File: config.mk
export PLATFORM = ihp-sg13g2
export DESIGN_NAME = tt_stim_sequencer
export DESIGN_NICKNAME = d
export VERILOG_FILES = /design/src/rtl/tt_stim_sequencer.sv
export SDC_FILE = /design/constraint.sdc
export NUM_CORES = 1
export LEC_CHECK = 0
export BUFFER_PORTS_ARGS = -buffer_cell sg13g2_buf_2
export CAP_MARGIN = 10
export CORE_UTILIZATION = 60
export DETAILED_ROUTE_END_ITERATION = 10
export PLACE_DENSITY = 0.95
export SYNTH_ARGS = -nofsm -noshare
export SYNTH_HDL_FRONTEND = slang
export SYNTH_SLANG_ARGS = --single-unit
File: constraint.sdc
create_clock -name clk -period 1.55 [get_ports clk]
set_clock_uncertainty 0.2 [all_clocks]
set_input_delay 0.155 -clock clk [delete_from_list [all_inputs] [get_ports clk]]
set_output_delay 0.155 -clock clk [all_outputs]
set_load 0.01 [all_outputs]
File: src/rtl/tt_stim_sequencer.sv
// tt_stim_sequencer: reset/enable/stimulus sequencer for a TinyTapeout-style DUT.
// Holds the DUT in reset, releases reset, asserts enable, then steps a pattern
// memory onto dut_ui and captures dut_uo once per step.
// Optional feature macro: STIM_SIGNATURE_EN (response MISR on sig; when the
// macro is undefined, sig stays 0).
//
// Handshake: start and cfg_we are single-cycle strobes with no ready. start is
// accepted only in IDLE or DONE. cfg_we is accepted only while busy=0. abort
// has priority over start in every state.
module tt_stim_sequencer #(
    parameter int W          = 8,
    parameter int DEPTH      = 16,
    parameter int RST_CYCLES = 3,
    parameter int ENA_CYCLES = 5,
    parameter int HOLD       = 2,
    parameter logic [W-1:0] POLY = 8'h1D
) (
    input  logic                       clk,
    input  logic                       rst,
    input  logic                       start,
    input  logic                       abort,
    input  logic [$clog2(DEPTH):0]     num_steps,
    input  logic                       cfg_we,
    input  logic [$clog2(DEPTH)-1:0]   cfg_addr,
    input  logic [W-1:0]               cfg_data,
    output logic                       dut_rst_n,
    output logic                       dut_ena,
    output logic [W-1:0]               dut_ui,
    input  logic [W-1:0]               dut_uo,
    output logic                       busy,
    output logic                       done,
    output logic [$clog2(DEPTH):0]     step,
    output logic [W-1:0]               last_uo,
    output logic [W-1:0]               sig,
    output logic [2:0]                 dbg_state
);

    localparam int AW = $clog2(DEPTH);
    localparam int PW = $clog2(ENA_CYCLES + 1);
    localparam int HW = $clog2(HOLD + 1);

`ifdef STIM_SIGNATURE_EN
    localparam bit SIG_EN = 1'b1;
`else
    localparam bit SIG_EN = 1'b0;
`endif

    typedef enum logic [2:0] {
        S_IDLE  = 3'd0,
        S_RESET = 3'd1,
        S_ARM   = 3'd2,
        S_RUN   = 3'd3,
        S_DONE  = 3'd4
    } state_t;

    state_t          state;
    logic [W-1:0]    mem [DEPTH];
    logic [AW:0]     nsteps;
    logic [AW:0]     clamped_steps;
    logic [AW:0]     step_next;
    logic [PW-1:0]   cnt;
    logic [HW-1:0]   hcnt;
    logic [W-1:0]    sig_next;

    assign dbg_state     = state;
    assign clamped_steps = (num_steps > (AW+1)'(DEPTH)) ? (AW+1)'(DEPTH) : num_steps;
    assign step_next     = step + (AW+1)'(1);
    // MISR step; constant zero (and removed by synthesis) when the signature is disabled
    assign sig_next      = SIG_EN ? (({sig[W-2:0], 1'b0} ^ (sig[W-1] ? POLY : '0)) ^ dut_uo) : '0;

    // Pattern memory: writable only while the sequencer is not busy; never reset
    always_ff @(posedge clk) begin
        if (cfg_we && !busy) begin
            mem[cfg_addr] <= cfg_data;
        end
    end

    // Sequencer FSM with all DUT-facing and status outputs registered
    always_ff @(posedge clk) begin
        if (rst) begin
            state     <= S_IDLE;
            dut_rst_n <= 1'b0;
            dut_ena   <= 1'b0;
            dut_ui    <= '0;
            busy      <= 1'b0;
            done      <= 1'b0;
            step      <= '0;
            last_uo   <= '0;
            sig       <= '0;
            nsteps    <= '0;
            cnt       <= '0;
            hcnt      <= '0;
        end else if (abort) begin
            // last_uo and sig are kept so a host can inspect a partial run
            state     <= S_IDLE;
            dut_rst_n <= 1'b0;
            dut_ena   <= 1'b0;
            dut_ui    <= '0;
            busy      <= 1'b0;
            done      <= 1'b0;
            step      <= '0;
            cnt       <= '0;
            hcnt      <= '0;
        end else begin
            case (state)
                S_IDLE, S_DONE: begin
                    if (start) begin
                        state     <= S_RESET;
                        nsteps    <= clamped_steps;
                        step      <= '0;
                        sig       <= '0;
                        dut_rst_n <= 1'b0;
                        dut_ena   <= 1'b0;
                        dut_ui    <= '0;
                        busy      <= 1'b1;
                        done      <= 1'b0;
                        cnt       <= '0;
                        hcnt      <= '0;
                    end
                end
                S_RESET: begin
                    if (cnt == PW'(RST_CYCLES - 1)) begin
                        state     <= S_ARM;
                        dut_rst_n <= 1'b1;
                        cnt       <= '0;
                    end else begin
                        cnt <= cnt + PW'(1);
                    end
                end
                S_ARM: begin
                    if (cnt == PW'(ENA_CYCLES - RST_CYCLES - 1)) begin
                        cnt     <= '0;
                        dut_ena <= 1'b1;
                        if (nsteps != '0) begin
                            state  <= S_RUN;
                            dut_ui <= mem[0];
                            hcnt   <= '0;
                        end else begin
                            state <= S_DONE;
                            busy  <= 1'b0;
                            done  <= 1'b1;
                        end
                    end else begin
                        cnt <= cnt + PW'(1);
                    end
                end
                S_RUN: begin
                    if (hcnt == HW'(HOLD - 1)) begin
                        // Last hold cycle: sample the response and advance
                        last_uo <= dut_uo;
                        sig     <= sig_next;
                        step    <= step_next;
                        hcnt    <= '0;
                        if (step_next == nsteps) begin
                            state <= S_DONE;
                            busy  <= 1'b0;
                            done  <= 1'b1;
                        end else begin
                            dut_ui <= mem[step_next[AW-1:0]];
                        end
                    end else begin
                        hcnt <= hcnt + HW'(1);
                    end
                end
                default: begin
                    state <= S_IDLE;
                end
            endcase
        end
    end

endmodule

======== Word-level counts from Yosys, hierarchy flattened ========
Memory sizes are Yosys's and may differ from the RTL's.
Cells that the tools add are included.
word-level totals
  register bits ........................... 46
  bits in writable memories ............... 128
  input bits .............................. 30
  output and inout bits ................... 36
  logic and storage cells ................. 102
  memories kept ........................... 1
memories
  name  depth  width  rd ports  clocked after memory_dff  wr ports  RTL line  RTL
  mem   16     8      2         0                         1         57        logic [W-1:0] mem [DEPTH];
cells by class
  add/sub/neg operators ................... 3
  magnitude comparators ................... 1
  equality and inequality tests ........... 16
  multiplexer cells ....................... 46
  bitwise operators ....................... 1
  reduce and logical (&&, ||, !) cells .... 22
operators with widths
  operator                                                               count
  8-bit 2-to-1 mux                                                       6
  3-bit 2-to-1 mux                                                       9
  8-bit one-hot mux with 3 select lines                                  1
  2-bit inequality test, second input constant                           8
  8-bit one-hot mux with 2 select lines                                  1
  5-bit 2-to-1 mux                                                       3
  3-bit AND reduction                                                    5
  1-bit 2-to-1 mux                                                       14
  3-bit one-hot mux with 4 select lines                                  1
  6-bit AND reduction                                                    2
  5-bit one-hot mux with 2 select lines                                  1
  3-bit by 2-bit equality test with 1-bit output, second input constant  3
  3-bit one-hot mux with 3 select lines                                  1
  2-bit 2-to-1 mux                                                       4
  4-bit AND reduction                                                    2
  3-bit by 1-bit equality test with 1-bit output, second input constant  2
  1-bit one-hot mux with 3 select lines                                  2
  2-bit one-hot mux with 3 select lines                                  1
  2-bit nonzero test                                                     3
  3-bit nonzero test                                                     2
  5-bit by 1-bit adder with 5-bit output, second input constant          1
  5-bit equality test                                                    1
  5-bit greater-than comparator, second input constant                   1
  5-bit AND reduction                                                    1
  12 further kinds                                                       14

======== Depth between registers and ports, before layout ========
Gate-level depths: netlist (run 1).
  depth in word-level cells ............... 5
  mapped depth ............................ 9
  mapped depth without buffers ............ 6

======== Least setup slack after synthesis (run 1) ========
Ideal clock, no wire load.
  path type ............................... flip-flop to flip-flop
  from .................................... register step[0]
  to ...................................... register dut_ui[4]
  library setup time ...................... 0.126 ns
  arrival time ............................ 1.147 ns
  data required time ...................... 1.224 ns
  slack ................................... 0.077 ns
  cell stages (with the launch flop) ...... 8
  buffers on the path ..................... 2
  clock period less this slack ............ 1.473 ns
  cells stage by stage .................... dfrbpq_1 -> buf_8 -> buf_4 -> mux4_1 -> mux2_1 -> a22oi_1 -> and4_2 -> nor3_1
on the way
  cells in the longest elaborated chain, start to end .. 5
  elaborated cells between the ends (all ways) .. 8
  those cells by class .................... add/sub (1); eq/ne (2); mux (3); reduce/logical (1); memory (1)
RTL lines
  element                                     RTL line  RTL
  from (decl)                                 32        output logic [$clog2(DEPTH):0] step,
  from (signal assigned)                      152       step <= step_next;
  5-bit by 1-bit adder with 5-bit output (*)  67        assign step_next = step + (AW+1)'(1);
  memory 16 x 8 bit                           --
  8-bit 2-to-1 mux                            154       if (step_next == nsteps) begin
  8-bit 2-to-1 mux                            148       if (hcnt == HW'(HOLD - 1)) begin
  8-bit one-hot mux with 3 select lines       105       case (state)
  to (signal assigned)                        136       dut_ui <= mem[0];
  to (signal assigned)                        159       dut_ui <= mem[step_next[AW-1:0]];
  to (decl)                                   28        output logic [W-1:0] dut_ui,
Every way passes the cells marked *; elsewhere a longest branch is shown, timed or not. The select of a mux whose other input is x is not followed.
A chain may end at the register's enable or synchronous reset.

======== Final worst setup path (run 1) ========
  from .................................... register step[1]
  to ...................................... register dut_ui[4]
Same word-level chain as after synthesis.

==> qor.yml, run 1 <==
run_status:
  outcome: "finished, violations left"
  violations: "fanout limit"
yosys:
  synth_seq_area_share_pct: 54.7
  yosys_most_used_dff: "dfrbpq_1"
  synth_cells: 653
  yosys.area_share.simple_pct: 8.81
  ys_ff_latch: 166
  synth_area_leaders: "dfrbpq_1 55%, mux2_1 18%, mux4_1 7.9%"
  yosysWarnings: 1
  synth.area.mux_share_pct: 26.1
  synth_top_area_share_pct: 54.7
  synth_area_per_cell_um2: 22.8
  synth.distinct_cells: 37
  synth_comb_area_leader: "multiplexers"
  synthXorXnorAreaFrac_pct: 0.488
  syn_area_mm2: 0.0149
  synth_compound_area_share_pct: 4.89
  synth_top_cell_by_area: "dfrbpq_1"
global_route:
  antenna_found_initial: 0
  grt_pass1_wl_mm: 46.3
  grt_max_degree: 17
  track_usage_pct: 11.1
  grt_overflow: 0
  grt_pass1_vias: 6214
cells_and_area:
  final_cells: 993
  layout.cells.most_common: "tiehi"
  mostFrequentLayoutCells: "166 x tiehi, 161 x dfrbpq_1, 149 x mux2_1"
  areaGrowthSynthToFinish_pct: 28.7
  drive_above_1_share_pct: 17.7
  nets: 1019
  stdcell_area_mm2: 0.0191
  n_antenna_cell: 0
setup_path:
  crit_arrival_ns: 1.58
  startpoint_type: "register"
  crit_type: "register to register"
  cp_data_required_time_ns: 1.60
  end_kind: "register"
  rrSetupSlack_ns: 0.02
  crit_fanout: 8
drt:
  drtPass1Iterations: 4
  top_layer_used: "Metal5"
  route.metal4.wl_mm: 1.50
  drt-metal2-wl_mm: 17.5
  detail-route-antenna-nets: 0
  drc: 0
  via_per_inst: 6.15
  drt_iter0_markers: 467
  routed_wl_mm: 30.8
  routed-wl-metal3_mm: 11.8
  via_count: 6107
  avgRoutedWirePerCell_um: 31.0
timing:
  layout_min_cycle_time_ns: 1.53
  worst-slew-pin-transition_ns: 0.310
  fin_crit_sh_pct: 98.9
  report.final.hold_viol_count: 0
  slew_headroom_pct: 87.6
  setup-tns-final_ns: 0
  report.final.setup_viol: 0
  fanout_violations: 1
  max_freq_ghz: 0.652
  final_max_slew_viol_count: 0
  rsz0062_at_grt: "yes"
place:
  place_area_mm2: 0.0168
  dp_hpwl_mm: 20.0
  io_buffers: 57
  routabilityCongestion: 0.462
  place_inst: 895
clock_network:
  cts_root_buf: "buf_8"
  clock_sinks: 166
  htree_levels: 5
  numCtsBuffers: 49
  tritoncts: "done"
  clk_pin_slew_ns: 0.03
  insertion_delay_ns: 0.37
  cts_max_path_buffers: 3
flow_run:
  maxCapViolCount: 0
floorplan:
  core_area_mm2: 0.0243
  boundaryPins: 66
  start_util_pct: 61.2
  rows: 41
  die_w_um: 192
  n_tap_cell: 0
  die_h_um: 192
  die_area_mm2: 0.0370
power_and_ir_drop:
  leakage_nw: 498
  peakVddDrop_uv: 12400
  power.density_mw_per_mm2: 672
hold_path:
  hold_class: "input pin to register"
## logic make-up after synthesis
group,after synthesis
xor+xnor,5
mux,180
other cells,2
buf+inv,82
compound gates,73
flops,166
simple gates,145
## what timing repair did
action / 4_1_cts / 5_1_grt
pin swaps: 1 / 8
hold buffers: 29 / 0
gates resized for setup: 2 / 31
hold endpoints to repair: 124 / 0
setup endpoints to repair: 6 / 68
setup buffers: 1 / 13
## state kept, by name, summed over array words and instances, names as in the netlist
name	flops
mem	128
dut_ui	8
last_uo	8
nsteps	5
step	5
cnt	3
dbg_state	3
hcnt	2
busy	1
done	1
dut_ena	1
dut_rst_n	1
## layer usage
| layer | track usage [%] | vias up |
|---|---|---|
| Metal1 | - | 3005 |
| Metal2 | 31.1 | 2876 |
| Metal3 | 14.9 | 217 |
| Metal4 | 0.362 | 9 |
| Metal5 | 0 | - |
## area by class of cell
cell class | count | area (um2)
sequential | 166 | 8140
multi-input combinational | 403 | 6060
fill | 834 | 5180
timing repair buffer | 184 | 2080
clock buffer | 49 | 1500
tie | 174 | 1260
inverter | 11 | 61.7
clock inverter | 6 | 32.7
## where the power goes
group | internal (W) | switching, W | total [W]
logic | 0.000710 | 0.000435 | 0.00114
clock network | 0.00307 | 0.00142 | 0.00449
registers | 0.00687 | 0.000351 | 0.00722
## final timing paths
kind,startpoint,to,cells after the start
hold reg to reg,dut_ui[7]$_SDFFE_PP0P_,dut_ui[7]$_SDFFE_PP0P_,2
setup / recovery,step[1]$_SDFFE_PP0P_,dut_ui[4]$_SDFFE_PP0P_,8
hold / removal,cfg_we,mem[15][7]$_DFFE_PP_,4
setup reg to reg,step[1]$_SDFFE_PP0P_,dut_ui[4]$_SDFFE_PP0P_,8
## critical path, cell delays in order, from the launching register on
cell and delay [ns]:
dfrbpq_2 0.22, buf_8 0.11, buf_1 0.08, buf_1 0.13, mux4_1 0.27, mux2_1 0.13
nand2_1 0.04, and4_2 0.18, nor3_1 0.04
## stage by stage
step | utilization [%] | setup WS, ns | hold WS [ns] | total power, W
after detailed placement | 69.2 | -0.0200 | 0.0828 | 0.00826
after global placement | 69.2 | 0.0221 | 0.0784 | 0.00817
after global routing | 78.7 | -0.0529 | 0.0303 | 0.0132
after floorplan | - | 0.0774 | 0.0589 | 0.00793
after CTS | 77.6 | -0.00792 | 0.0201 | 0.0128
final | 78.7 | 0.0164 | 0.0318 | 0.0129
## Yosys cell counts, types with 2 or more instances
library cell    n
nand2_1        40
a21o_1          3
xor2_1          4
nand3_1         4
nor2b_1         5
mux2_1        149
inv_1          11
a221oi_1        6
and3_1          4
nand3b_1        5
o21ai_1        19
buf_1          51
mux4_1         31
buf_4           7
nor4_1          2
or4_1           2
buf_8           6
nand4_1         3
a21oi_1        35
nor2_2          3
and4_2          6
or2_1           2
nand2b_1       14
or3_1           2
and2_1          6
buf_2           7
a22oi_1         9
dfrbpq_1      166
nor3_1         14
nor2_1         30
(Power assumes the default switching activity.)
==> run 2, diff against run 1 <==
Settings changed: CORE_UTILIZATION 60 to 40, PLACE_DENSITY 0.95 to 0.7, RECOVER_POWER set to 50, SLEW_MARGIN set to 20.
==> run 2 against run 1 <==
The run still ends with fanout limit unresolved. Sequential share of layout area up 0.19 points. Global-route usage down 4.2 points. First-iteration DRC count down 44%. Largest power group unchanged. Worst hold slack better by 0.026 ns. Critical endpoint is now mem[9][1]$_DFFE_PP_.
==> qor.yml, run 2 (synthesized netlist as in run 1, its figures left out) <==
run_status:
  outcome: "finished, violations left"
  violations: "fanout limit"
timing:
  report.final.hold_viol_count: 0
  final_max_slew_viol_count: 0
  layout_min_cycle_time_ns: 1.48
  report.final.setup_viol: 0
  setup-tns-final_ns: 0
  slew_headroom_pct: 87.4
  worst-slew-pin-transition_ns: 0.317
  max_freq_ghz: 0.676
  fin_crit_sh_pct: 95.5
  fanout_violations: 1
setup_path:
  crit_chain: "dlygate4sd3_1 > buf_2 > nand2b_2 > dlygate4sd3_1 > nor2_2 > buf_4 > mux2_1"
  end_kind: "register"
  crit_type: "input pin to register"
  max_stage_delay_ns: 0.41
  cp_data_required_time_ns: 1.60
  startpoint_type: "input pin"
  worst-path-buf-inv: 4
  crit_path_frequent_cell: "dlygate4sd3_1"
  critical-path-top-delay-family: "buffers and inverters"
  crit_arrival_ns: 1.53
  rrSetupSlack_ns: 0.08
  crit_fanout: 7
  slowest_stage: "dlygate4sd3_1"
cells_and_area:
  largest-register: "mem"
  fillCellCount: 1946
  final_core_util_pct: 52.4
  areaGrowthSynthToFinish_pct: 28.1
  mostFrequentLayoutCells: "166 x tiehi, 162 x dfrbpq_1, 149 x mux2_1"
  largest_reg_flops: 128
  layout.cells.most_common: "tiehi"
  nets: 1014
  final_cells: 988
  drive_above_1_share_pct: 14.7
  layout_top_registers: "mem (128), dut_ui (8), last_uo (8)"
  n_antenna_cell: 0
global_route:
  gr-usage-metal4_pct: 0.0589
  antenna_found_initial: 0
  grtUsagemetal3_pct: 11.7
  grt_max_degree: 17
  grt_overflow: 0
  grt_busiest_layer: "Metal2"
  grt_pass1_vias: 6003
  grt_pass1_wl_mm: 41.6
  use_metal2_pct: 16.5
  track_usage_pct: 6.95
floorplan:
  n_tap_cell: 0
  die_h_um: 228
  rows: 50
  boundaryPins: 66
  core_area_mm2: 0.0364
  die_area_mm2: 0.0519
  die_w_um: 228
  start_util_pct: 40.9
clock_network:
  clock_sinks: 166
  tritoncts: "done"
  htree_levels: 5
  numCtsBuffers: 49
  cts_root_buf: "buf_8"
  clk_pin_slew_ns: 0.03
  insertion_delay_ns: 0.37
  cts_max_path_buffers: 3
hold_path:
  hold_class: "input pin to register"
drt:
  drtPass1Iterations: 6
  avgRoutedWirePerCell_um: 27.0
  drt_iter0_markers: 261
  via_count: 5526
  drc: 0
  via_per_inst: 5.59
  detail-route-antenna-nets: 0
  routed_wl_mm: 26.7
place:
  routabilityCongestion: 0.472
  dp_hpwl_mm: 19.6
  io_buffers: 57
  place_inst: 896
power_and_ir_drop:
  leakage_nw: 1220
  peakVddDrop_uv: 8260
  power.density_mw_per_mm2: 667
flow_run:
  maxCapViolCount: 0
## run 2: cell types whose count changed in the layout (fill, tap and decap cells not counted), moves of 2 or more
| cell | before | now |
|---|---|---|
| nand2_2 | 3 | 1 |
| nor3_2 | 2 | 5 |
| nand2_1 | 38 | 40 |
| buf_4 | 8 | 11 |
| nor3_1 | 13 | 10 |
| a21oi_1 | 31 | 35 |
| buf_1 | 59 | 79 |
| buf_8 | 44 | 46 |
| buf_2 | 74 | 44 |
| a21oi_2 | 5 | 1 |
## run 2: tightest hold or removal path: stages
cell,delay (ns)
buf_2,0.08
nor3_1,0.05
buf_2,0.16
mux2_1,0.12
## run 2: path summary, 6_finish.rpt
check,depth (start not counted),endpoint,from
max,7,mem[9][1]$_DFFE_PP_,cfg_addr[3]
min,4,mem[3][6]$_DFFE_PP_,cfg_addr[2]
max reg2reg,8,dut_ui[7]$_SDFFE_PP0P_,step[1]$_SDFFE_PP0P_
min reg2reg,1,hcnt[1]$_SDFFE_PP0P_,hcnt[1]$_SDFFE_PP0P_
## run 2: area by class of cell
class | count | area, um2 | area share (%)
Clock inverter | 6 | 32.7 | 0.171
Timing Repair Buffer | 179 | 2020 | 10.6
Multi-Input combinational cell | 403 | 6040 | 31.7
Tie cell | 174 | 1260 | 6.63
Inverter | 11 | 59.9 | 0.314
Sequential cell | 166 | 8140 | 42.7
Clock buffer | 49 | 1500 | 7.89
## run 2: metrics by stage
step | hold slack, ns | total power, W | area, um2 | setup slack (ns)
2_1_floorplan | 0.0589 | 0.00793 | 16100 | 0.0774
3_3_place_gp | 0.0800 | 0.00820 | 17000 | 0.0598
3_5_place_dp | 0.0811 | 0.00824 | 17000 | 0.0269
4_1_cts | 0.0337 | 0.0128 | 19000 | 0.00796
5_1_grt | 0.0515 | 0.0131 | 19100 | -0.00535
6_report | 0.0579 | 0.0127 | 19100 | 0.0699
## run 2: what timing repair did
action | CTS | global route
hold endpoints to repair | 131 | 0
setup buffers | 0 | 7
hold buffers | 30 | 0
gates resized for setup | 1 | 18
setup endpoints to repair | 1 | 65
pin swaps | 0 | 7
## run 2: report_power, final
part           total, W  internal, W  switching, W
logic           0.00108     0.000706      0.000370
registers       0.00718      0.00687      0.000309
clock network   0.00446      0.00307       0.00139
## run 2: routing by layer
layer,up-vias,share of wire [%],routed length [um]
Metal1,2987,-,-
Metal2,2489,53,14200
Metal3,50,46,12100
Metal4,0,1.1,293
Metal5,-,0,0
==> run 3, diff against run 2 <==
Settings changed: REMOVE_ABC_BUFFERS set to 1.
==> run 3 against run 2 <==
The flow still finishes with violations (fanout limit). Fmax down 2.0%. Utilization up 0.19 points. Die area unchanged.
==> qor.yml, run 3 (synthesized netlist as in run 1, its figures left out) <==
setup_path:
  crit_chain: "xor2_1 > mux2_1 > a21o_1 > nand3_1 > buf_4 > buf_1 > and4_2 > nor3_1"
  end_kind: "register"
  crit_fanout: 8
  worst-path-buf-inv: 2
  crit_type: "register to register"
  r2r-start: "nsteps[4]$_SDFFE_PP0P_"
  crit_arrival_ns: 1.56
  cp_data_required_time_ns: 1.60
  max_stage_delay_ns: 0.20
  ff2ff_path_depth: 8
  rrSetupSlack_ns: 0.04
  r2r_end: "dut_ui[4]$_SDFFE_PP0P_"
  critical-path-top-delay-family: "simple AND/OR/NAND/NOR gates"
  slowest_stage: "dfrbpq_2"
  startpoint_type: "register"
timing:
  fin_ws_ns: 0.0398
  layout_min_cycle_time_ns: 1.51
  worst-slew-pin-transition_ns: 0.261
  report.final.hold_viol_count: 0
  fin_crit_sh_pct: 97.4
  final_max_slew_viol_count: 0
  fanout_violations: 1
  rsz0062_at_grt: "yes"
  max_freq_ghz: 0.662
  report.final.setup_viol: 0
  slew_headroom_pct: 89.6
place:
  dp_hpwl_mm: 20.1
  io_buffers: 57
  routabilityCongestion: 0.485
  place_ws_ns: 0.00976
drt:
  drt-metal2-wl_mm: 14.3
  drtPass1Iterations: 4
  detail-route-antenna-nets: 0
  drc: 0
  via_per_inst: 5.70
  route.metal4.wl_um: 578
  drt_iter0_markers: 231
  top_layer_used: "Metal5"
  via_count: 5712
  routed-wl-metal3_mm: 13.0
  avgRoutedWirePerCell_um: 27.9
  routed_wl_mm: 27.9
clock_network:
  cts_root_buf: "buf_8"
  htree_levels: 5
  tritoncts: "done"
  insertion_delay_ns: 0.37
  cts_max_path_buffers: 3
  clk_pin_slew_ns: 0.03
  clock_sinks: 166
  numCtsBuffers: 49
power_and_ir_drop:
  leakage_nw: 1230
  p_total_w: 0.0128
  power.density_mw_per_mm2: 667
  peakVddDrop_uv: 6340
floorplan:
  die_w_um: 228
  n_tap_cell: 0
  core_area_mm2: 0.0364
  die_h_um: 228
  die_area_mm2: 0.0519
  rows: 50
  start_util_pct: 40.9
  boundaryPins: 66
global_route:
  grt_overflow: 0
  grt_pass1_vias: 6050
  grt_pass1_wl_mm: 42.4
  track_usage_pct: 7.18
  grt_max_degree: 17
  antenna_found_initial: 0
hold_path:
  holdPathEnd: "mem[8][5]$_DFFE_PP_"
  worstHoldStart: "cfg_addr[1]"
  hold_class: "input pin to register"
  min_path_cells: 5
run_status:
  outcome: "finished, violations left"
  violations: "fanout limit"
cells_and_area:
  largest-register: "mem"
  nets: 1028
  areaGrowthSynthToFinish_pct: 28.5
  fillCellCount: 1894
  n_antenna_cell: 0
  drive_above_1_share_pct: 14.1
  mostFrequentLayoutCells: "166 x tiehi, 161 x dfrbpq_1, 148 x mux2_1"
  largest_reg_flops: 128
  layout.cells.most_common: "tiehi"
  regArea_mm2: 0.00814
  multi_input_area_mm2: 0.00601
  layout_top_registers: "mem (128), dut_ui (8), last_uo (8)"
flow_run:
  maxCapViolCount: 0
## run 3: cell types whose count changed in the layout (fill, tap and decap cells not counted), sizes merged
cell and change:
buf +15, dlygate4sd3 -1
## run 3: routing by layer
layer   track usage, %  up-vias
Metal2            16.9     2610
Metal3            12.2       84
Metal1               -     3016
Metal5               0        -
Metal4               0        2
## run 3: worst reg2reg max path, stage delays in order, from the launching register on
cell and delay (ns):
dfrbpq_2 0.20, xor2_1 0.16, mux2_1 0.19, a21o_1 0.14, nand3_1 0.09, buf_4 0.14, buf_1 0.08, and4_2 0.16
nor3_1 0.04
## run 3: layout make-up
type | count | share of cell area [%]
flip-flops and latches | 166 | 42.6
multi-input cells | 403 | 31.4
repair buffers | 193 | 11.1
clock buffers | 49 | 7.86
tie cells | 174 | 6.60
inverters | 11 | 0.313
clock inverters | 6 | 0.171
## run 3: how the worst max path moves through the flow
stage | startpoint | end | slack (ns) | depth (start not counted)
2_1_floorplan | step[1]$_SDFFE_PP0P_ | dut_ui[3]$_SDFFE_PP0P_ | -0.97 | 6
3_3_place_gp | step[2]$_SDFFE_PP0P_ | dut_ui[7]$_SDFFE_PP0P_ | 0.03 | 7
3_5_place_dp | step[1]$_SDFFE_PP0P_ | dut_ui[7]$_SDFFE_PP0P_ | 0.01 | 8
4_1_cts | step[1]$_SDFFE_PP0P_ | dut_ui[2]$_SDFFE_PP0P_ | 0.002 | 7
5_1_grt | step[0]$_SDFFE_PP0P_ | dut_ui[4]$_SDFFE_PP0P_ | -0.03 | 8
6_report | nsteps[4]$_SDFFE_PP0P_ | dut_ui[4]$_SDFFE_PP0P_ | 0.04 | 8
## run 3: repair_timing
| item | in CTS | in global routing |
|---|---|---|
| hold buffers | 29 | 0 |
| gates resized for setup | 1 | 21 |
| setup buffers | 0 | 17 |
| setup endpoints to repair | 1 | 12 |
| pin swaps | 0 | 9 |
| hold endpoints to repair | 138 | 0 |
## run 3: stage by stage
| stage | hold slack (ns) | TNS [ns] | area (um2) | util, % | std cells |
|---|---|---|---|---|---|
| final | 0.0635 | 0 | 19100 | 52.6 | 1002 |
| after global placement | 0.0805 | 0 | 16900 | 46.5 | 901 |
| after global routing | 0.0504 | -0.144 | 19100 | 52.6 | 1002 |
| after floorplan | 0.00772 | -11.30 | 15400 | - | 754 |
| after detailed placement | 0.0817 | 0 | 16900 | 46.5 | 901 |
| after CTS | 0.00429 | 0 | 18900 | 52.0 | 985 |
## run 3: where the power goes
| group | internal, W | switching, W | total [W] |
|---|---|---|---|
| clock | 0.00307 | 0.00142 | 0.00450 |
| combinational | 0.000703 | 0.000384 | 0.00109 |
| sequential | 0.00687 | 0.000302 | 0.00717 |
| total | 0.0106 | 0.00211 | 0.0128 |
